`config.mk`:
```
export PLATFORM = ihp-sg13g2
export DESIGN_NAME = mux_arbiter
export DESIGN_NICKNAME = d
export VERILOG_FILES = /design/src/rtl/mux_arbiter.sv
export SDC_FILE = /design/constraint.sdc
export NUM_CORES = 1
export LEC_CHECK = 0
export BUFFER_PORTS_ARGS = -buffer_cell sg13g2_buf_4
export CAP_MARGIN = 20
export CELL_PAD_IN_SITES_DETAIL_PLACEMENT = 1
export CELL_PAD_IN_SITES_GLOBAL_PLACEMENT = 2
export CORE_MARGIN = 24
export CORE_UTILIZATION = 23
export DETAILED_ROUTE_END_ITERATION = 16
export PLACE_DENSITY_LB_ADDON = 0.1
export SLEW_MARGIN = 5
export SYNTH_ARGS = -nofsm -noshare
export SYNTH_HDL_FRONTEND = slang
export SYNTH_SLANG_ARGS = --single-unit
export TNS_END_PERCENT = 5
```
`constraint.sdc`:
```
create_clock -name clk -period 1.65 [get_ports clk]
set_clock_uncertainty 0.2 [all_clocks]
set_input_delay 0.33 -clock clk [delete_from_list [all_inputs] [get_ports clk]]
set_output_delay 0.33 -clock clk [all_outputs]
set_load 0.02 [all_outputs]
```
`src/rtl/mux_arbiter.sv`:
```
`timescale 1ns/1ps
// Purpose: round-robin arbiter driving the select of an N:1 valid/ready mux; optional packet hold via `ARB_HOLD_EN`.
// Latency: grant one cycle after a request is seen in IDLE; data/valid/last paths are combinational from the grant.
// Backpressure: out_ready is routed only to the granted requester; the grant is held until release, with no timeout.
module mux_arbiter #(
    parameter int N = 4,
    parameter int W = 8
) (
    input  logic           clk,
    input  logic           rst,
    input  logic [N-1:0]   in_valid,
    input  logic [N*W-1:0] in_data,
    input  logic [N-1:0]   in_last,
    output logic [N-1:0]   in_ready,
    output logic           out_valid,
    output logic [W-1:0]   out_data,
    output logic           out_last,
    input  logic           out_ready,
    output logic [N-1:0]   grant,
    output logic           busy
);

    localparam int PW = $clog2(N);

    typedef enum logic {
        IDLE  = 1'b0,
        GRANT = 1'b1
    } state_t;

    state_t          state_q, state_d;
    logic [N-1:0]    grant_q, grant_d;
    // ptr_q doubles as the index of the current grant while in GRANT
    logic [PW-1:0]   ptr_q, ptr_d;

    logic            pick_found;
    logic [PW-1:0]   pick_idx;
    logic            cur_valid;
    logic [W-1:0]    cur_data;
    logic            xfer;
    logic            release_c;

    // Round-robin scan starting just after the last granted index
    always_comb begin
        logic [PW-1:0] cand;
        cand       = '0;
        pick_found = 1'b0;
        pick_idx   = ptr_q;
        for (int k = 1; k <= N; k++) begin
            cand = PW'((int'(ptr_q) + k) % N);
            if (!pick_found && in_valid[cand]) begin
                pick_found = 1'b1;
                pick_idx   = cand;
            end
        end
    end

    // Select the granted requester's valid and data
    always_comb begin
        cur_valid = 1'b0;
        cur_data  = '0;
        for (int i = 0; i < N; i++) begin
            if (ptr_q == PW'(i)) begin
                cur_valid = in_valid[i];
                cur_data  = in_data[i*W +: W];
            end
        end
    end

    assign busy      = (state_q == GRANT);
    assign grant     = grant_q;
    assign out_valid = busy & cur_valid;
    assign out_data  = busy ? cur_data : '0;
    // grant_q is zero outside GRANT, so this also gates in_ready while idle
    assign in_ready  = grant_q & {N{out_ready}};
    assign xfer      = out_valid & out_ready;

`ifdef ARB_HOLD_EN
    logic cur_last;
    assign cur_last  = in_last[ptr_q];
    assign out_last  = busy & cur_last;
    // Keep the grant until the end-of-packet beat has moved
    assign release_c = xfer & cur_last;
`else
    logic unused_last;
    assign unused_last = ^in_last;
    assign out_last    = 1'b0;
    // Every beat is its own packet
    assign release_c   = xfer;
`endif

    // Next-state: arbitrate in IDLE, wait for release in GRANT
    always_comb begin
        state_d = state_q;
        grant_d = grant_q;
        ptr_d   = ptr_q;
        case (state_q)
            IDLE: begin
                if (pick_found) begin
                    state_d = GRANT;
                    grant_d = {{(N-1){1'b0}}, 1'b1} << pick_idx;
                    ptr_d   = pick_idx;
                end
            end
            GRANT: begin
                if (release_c) begin
                    state_d = IDLE;
                    grant_d = '0;
                end
            end
            default: begin
                state_d = IDLE;
                grant_d = '0;
            end
        endcase
    end

    // State, grant and pointer registers; reset points ptr at N-1 so index 0 wins first
    always_ff @(posedge clk) begin
        if (rst) begin
            state_q <= IDLE;
            grant_q <= '0;
            ptr_q   <= PW'(N - 1);
        end else begin
            state_q <= state_d;
            grant_q <= grant_d;
            ptr_q   <= ptr_d;
        end
    end

endmodule
```
==> flow_summary.yaml, run 1 <==
placed_design:
  numPortBuffers: 56
  dp_hpwl_mm: 3.96
  place.gp.congestion: 0.550
  placed_area_sq_mm: 0.00209
worst_setup_path:
  path_class: "flop to primary output"
  rrSetupSlack_ns: 0.32
  cp-end-kind: "primary output"
  critical_path.startpoint: "ptr_q[1]"
  r2r-start: "ptr_q[1]"
  critPathArrivalTime_ns: 1.02
  cp.required_ns: 1.12
  start_kind: "flop"
  path_max_fanout: 8
sta:
  setup_tns_ns: 0
  period_share: 0.940
  finalCriticalPeriod_ns: 1.55
  report.final.slew_viol_count: 0
  setup_viol: 0
  rsz0062_at_grt: "no"
  relSlewSlack: 0.881
  drv_fanout: 0
  timing.final.hold_violations: 0
  max_slew.worst_pin.slew_ns: 0.298
  max_freq_ghz: 0.645
drt:
  wl_metal2_mm: 2.33
  drtAntennaViolNets: 0
  drtPass1Iterations: 4
  avgRoutedWirePerCell_microns: 31.4
  vias: 725
  drt_wl_total_mm: 4.39
  via_per_inst: 5.18
  drc: 0
  drtIter0Drc: 31
  metal3_length_mm: 2.05
  wl_metal4_microns: 18
cells_and_area:
  fillCellCount: 356
  nNetsFinal: 184
  num_antenna_cells: 0
  drive_above_1_share: 0.436
  synthToLayoutAreaGrowth_pct: 71.2
  final_cell_area_sq_mm: 0.00214
global_routing:
  antenna_found_initial: 0
  grt_pass1_vias: 832
  grt_pass1_wl_mm: 6.49
  grt_max_degree: 9
  grt_overflow: 0
  grt_usage: 0.0427
clock_tree:
  tritoncts: "built"
  cts_buffers: 3
  cts_setup_buffers: 0
  clk_latency_ns: 0.16
  htreeDepth: 1
  root_buffer: "buf_4"
  cts_sinks: 7
  path_clk_slew_ns: 0.03
  ctsLongestPathBuffers: 2
die:
  tap_cells: 0
  start_util: 0.251
  num_io_pins: 62
  die_area_sq_mm: 0.0148
  core-area_sq_mm: 0.00500
  die-height_microns: 122
  rows: 18
  dieWidth_microns: 122
yosys:
  syn_area_per_cell_sq_um: 16.9
  synth_flop_cell: "dfrbpq_1"
  synth_xor_area_frac: 0
  synthMuxAreaShare: 0.274
  syn_area_sq_mm: 0.00125
  synth_warnings: 1
  synth-compound-area-share: 0.101
  synth_cells: 74
  synthSimpleGateAreaFrac: 0.283
  synth_cell_types: 23
  ys_seq_area_frac: 0.274
  synth_comb_area_leader: "simple AND/OR/NAND/NOR gates"
  synth-seq-cells: 7
power_and_ir_drop:
  irDropWorstVdd_mv: 1.14
  power.leakage_nw: 183
  powerDensity_mw_per_mm2: 289
job:
  drv_cap: 0
hold_path:
  hp-class: "flop to flop"
  min_from: "grant[2]"
status:
  status: "finished, final reports clean"
-- stage by stage --
stage / hold WS, ns / setup slack, ns / utilization / instances / power [W]
after floorplan: 0.129 / 0.363 / - / 80 / 0.000401
after global placement: 0.0841 / 0.193 / 0.418 / 136 / 0.000515
after detailed placement: 0.0923 / 0.187 / 0.418 / 136 / 0.000520
after CTS: 0.102 / 0.00790 / 0.428 / 140 / 0.000627
after global routing: 0.126 / 0.0236 / 0.429 / 140 / 0.000653
final: 0.0989 / 0.0985 / 0.429 / 140 / 0.000620
-- critical path, cell delays in order, from the launching register on --
cell	delay, ns
dfrbpq_1	0.24
buf_4	0.20
mux4_1	0.25
and2_1	0.08
buf_4	0.08
-- cells in the final DEF, fill, tap and decap left out, drive strengths merged --
| cell type | count |
|---|---|
| a21o | 2 |
| a21oi | 3 |
| a221oi | 2 |
| and2 | 14 |
| buf | 64 |
| dfrbpq | 7 |
| inv | 3 |
| mux4 | 9 |
| nand2 | 6 |
| nand2b | 3 |
| nand3 | 1 |
| nand3b | 3 |
| nand4 | 1 |
| nor2 | 1 |
| nor3 | 3 |
| nor4 | 1 |
| o21ai | 5 |
| or3 | 3 |
| or4 | 1 |
| tiehi | 7 |
| tielo | 1 |
-- power breakdown --
group,total [W],internal [W],switching (W)
Clock,0.000105,0.0000681,0.0000373
Combinational,0.000257,0.000157,0.000100
Sequential,0.000258,0.000245,0.0000126
-- area by class of cell --
type / count / area [sq um] / area share
clock inverters: 1 / 5.44 / 0.00254
flip-flops and latches: 7 / 343 / 0.160
inverters: 2 / 10.9 / 0.00508
tie cells: 8 / 58.1 / 0.0271
repair buffers: 61 / 858 / 0.401
multi-input cells: 58 / 824 / 0.384
clock buffers: 3 / 43.5 / 0.0203
-- state kept, by name, summed over array words and instances (netlist names) --
register  count
ptr_q         2
busy          1
grant         4
-- Yosys cell counts (2+ instances only) --
| cell | number | area (sq um) |
|---|---|---|
| nor3_1 | 3 | 27.2 |
| nand3b_1 | 3 | 38.1 |
| nand2_1 | 6 | 43.5 |
| buf_1 | 3 | 21.8 |
| o21ai_1 | 5 | 45.4 |
| a221oi_1 | 2 | 29.0 |
| and2_1 | 14 | 127 |
| mux4_1 | 9 | 343 |
| or3_1 | 3 | 38.1 |
| a21o_1 | 2 | 25.4 |
| inv_1 | 2 | 10.9 |
| nand2b_1 | 3 | 27.2 |
| a21oi_1 | 3 | 27.2 |
| dfrbpq_1 | 7 | 343 |
-- timing repair --
action | in CTS | in global routing
resized for setup | 0 | 1
setup endpoints to repair | 0 | 8
hold buffers | 0 | 0
-- final timing paths --
path         cells past startpoint           to
max                              4  out_data[3]
min                              2     grant[2]
max reg2reg                      4     grant[3]
min reg2reg                      2     grant[2]
-- logic make-up after synthesis --
kind of cell | Yosys count
compound gates | 12
buf+inv | 7
other cells | 2
mux | 9
flops | 7
simple gates | 37
-- metal layers --
metal / GRT usage / share of wire / up-vias
Metal1: - / - / 413
Metal2: 0.103 / 0.53 / 310
Metal3: 0.0717 / 0.47 / 2
Metal4: 0 / 0.0041 / 0
Metal5: 0 / 0 / -
(Power assumes the default switching activity.)
==> run 2, diff against run 1 <==
--- a/config.mk
+++ b/config.mk
@@ -5,12 +5,13 @@
 export SDC_FILE = /design/constraint.sdc
 export NUM_CORES = 1
 export LEC_CHECK = 0
+export ABC_AREA = 1
 export BUFFER_PORTS_ARGS = -buffer_cell sg13g2_buf_4
 export CAP_MARGIN = 20
 export CELL_PAD_IN_SITES_DETAIL_PLACEMENT = 1
 export CELL_PAD_IN_SITES_GLOBAL_PLACEMENT = 2
 export CORE_MARGIN = 24
-export CORE_UTILIZATION = 23
+export CORE_UTILIZATION = 22
 export DETAILED_ROUTE_END_ITERATION = 16
 export PLACE_DENSITY_LB_ADDON = 0.1
 export SLEW_MARGIN = 5
==> run 2 against run 1 <==
Effect of this change: non-clock buffer count increased by 1; cell area is 9.7% higher; count of clock-buffer cells in the layout unchanged; critical endpoint unchanged; worst hold slack improved by 0.021 ns; highest routed layer is now Metal5.
==> flow_summary.yaml, run 2 <==
placed_design:
  numPortBuffers: 56
  dp_hpwl_mm: 4.74
  place.gp.congestion: 0.571
  place_ws_ns: 0.0477
  placed_area_sq_mm: 0.00228
  dp.cells: 192
drt:
  drtIter0Drc: 33
  avgRoutedWirePerCell_microns: 27.1
  via_per_inst: 5.06
  vias: 991
  drc: 0
  drtAntennaViolNets: 0
  drtPass1Iterations: 4
  drt_wl_total_mm: 5.30
sta:
  setup_viol: 0
  worst_slack_ns: 0.0622
  hold_ws_ns: 0.120
  drv_fanout: 0
  period_share: 0.962
  finalCriticalPeriod_ns: 1.59
  max_slew.worst_pin.slew_ns: 0.218
  timing.final.hold_violations: 0
  relSlewSlack: 0.913
  report.final.slew_viol_count: 0
  max_freq_ghz: 0.630
power_and_ir_drop:
  p_sw_w: 0.000689
  p_int_w: 0.000812
  combPwrFrac: 0.680
  power.leakage_nw: 231
  powerDensity_mw_per_mm2: 639
  seqPwrFrac: 0.246
  irDropWorstVdd_mv: 2.77
  clock_power_share: 0.075
  swShare: 0.459
cells_and_area:
  final_common_cell: "buf_4"
  synthToLayoutAreaGrowth_pct: 63.1
  final_cell_area_sq_mm: 0.00235
  drive_above_1_share: 0.429
  layout_common_cells: "buf_4, nand2_1, inv_1, a22oi_1, a21oi_1"
  final_core_util: 0.385
  fin_cells: 196
  nNetsFinal: 240
  largest_reg_flops: 4
  num_antenna_cells: 0
worst_setup_path:
  crit_slowest_cell: "dfrbpq_2"
  crit_end: "out_data[3]"
  r2r_cells: 10
  cp.required_ns: 1.12
  max_stage_delay_ns: 0.21
  critical_path.cell_chain: "inv_2 > nor2_2 > buf_1 > a22oi_1 > a21oi_1 > buf_4"
  path_max_fanout: 8
  path_class: "flop to primary output"
  cp-end-kind: "primary output"
  start_kind: "flop"
  r2r-start: "ptr_q[0]"
  critPathArrivalTime_ns: 1.06
  rrSetupSlack_ns: 0.18
  critical_path.startpoint: "ptr_q[0]"
  r2r_end: "grant[1]"
yosys:
  synth_area_leaders: "dfrbpq_1, nand2_1, a22oi_1"
  synth_top_area_share: 0.238
  ys_seq_area_frac: 0.238
  synth_common_cells: "nand2_1, a21oi_1, a22oi_1, inv_1, nor2_1"
  synth.most_common_cell: "nand2_1"
  synth_cell_types: 21
  synth_warnings: 1
  synth_flop_cell: "dfrbpq_1"
  synth_cells: 128
  syn_area_sq_mm: 0.00144
  synth_top_cell_by_area: "dfrbpq_1"
  syn_area_per_cell_sq_um: 11.3
  synth-seq-cells: 7
global_routing:
  grt_pass1_wl_mm: 8.17
  grt_max_degree: 9
  grt_pass1_vias: 1157
  antenna_found_initial: 0
  grt_overflow: 0
  grt_usage: 0.0459
job:
  drv_cap: 0
clock_tree:
  tritoncts: "built"
  clk_latency_ns: 0.16
  htreeDepth: 1
  cts_buffers: 3
  cts_sinks: 7
  path_clk_slew_ns: 0.04
  ctsLongestPathBuffers: 2
  root_buffer: "buf_4"
  cts_hold_buf: 0
  cts_setup_buffers: 0
die:
  die-height_microns: 129
  num_io_pins: 62
  rows: 20
  core-area_sq_mm: 0.00610
  dieWidth_microns: 129
  tap_cells: 0
  die_area_sq_mm: 0.0166
  start_util: 0.236
status:
  status: "finished, final reports clean"
hold_path:
  hp-class: "flop to flop"
## run 2: cell types whose count changed after synthesis, sizes merged, moves of 9 or more
| cell | change |
|---|---|
| inv | +16 |
| a21oi | +17 |
| nor2 | +16 |
| mux4 | -9 |
| a22oi | +16 |
| nand2 | +27 |
| and2 | -14 |
## run 2: cell type report
type                       count  area (sq um)
fill                         478          3750
inverter                      18           114
multi-input combinational     97           898
clock buffer                   3          43.5
timing repair buffer          62           884
sequential                     7           347
tie                            8          58.1
clock inverter                 1          5.44
## run 2: critical path: cells and delay by family (launching register included)
kind	cells	cell delay, ns
flip-flops	1	0.21
AND/OR/NAND/NOR	1	0.08
AO/OA/AOI/OAI	2	0.24
buffers and inverters	3	0.37
## run 2: through the flow
stage	total power [W]	setup TNS (ns)
floorplan	0.00103	0
global placement	0.00137	0
detailed placement	0.00139	0
CTS	0.00151	0
global route	0.00165	-0.0281
finish	0.00150	0
## run 2: routing by layer
metal / vias up / GRT usage / routed length [microns]
Metal4: 3 / 0 / 14
Metal1: 557 / - / -
Metal3: 6 / 0.0698 / 2170
Metal2: 425 / 0.120 / 3090
Metal5: - / 0 / 31
## run 2: how the worst min path moves through the flow
stage | from | to | slack [ns] | depth (start not counted)
after floorplan | ptr_q[0] | ptr_q[0] | 0.13 | 2
after global placement | grant[2] | grant[2] | 0.11 | 2
after detailed placement | grant[2] | grant[2] | 0.11 | 2
after CTS | grant[2] | grant[2] | 0.12 | 2
after global routing | rst | grant[0] | 0.12 | 2
final | grant[2] | grant[2] | 0.12 | 2
## run 2: cell families (layout without fill, tap and decap cells)
kind of cell | after synthesis | count (layout) | synth area share
AO/OA/AOI/OAI | 40 | 40 | 0.287
XOR/XNOR | 2 | 2 | 0.0202
buffers and inverters | 22 | 84 | 0.136
flip-flops | 7 | 7 | 0.238
other | 2 | 8 | 0.0101
AND/OR/NAND/NOR | 55 | 55 | 0.309
## run 2: power groups by stage
stage | Sequential (W) | Clock (W) | Combinational, W
6_report | 0.000369 | 0.000112 | 0.00102
5_1_grt | 0.000376 | 0.000126 | 0.00115
4_1_cts | 0.000367 | 0.000115 | 0.00103
3_5_place_dp | 0.000368 | 0 | 0.00102
3_3_place_gp | 0.000366 | 0 | 0.00100
2_1_floorplan | 0.000371 | 0 | 0.000656
## run 2: what timing repair did
action | CTS | global route
resized for setup | 3 | 5
cloned | 0 | 0
pin swaps | 0 | 2
endpoints found under the setup margin | 8 | 12
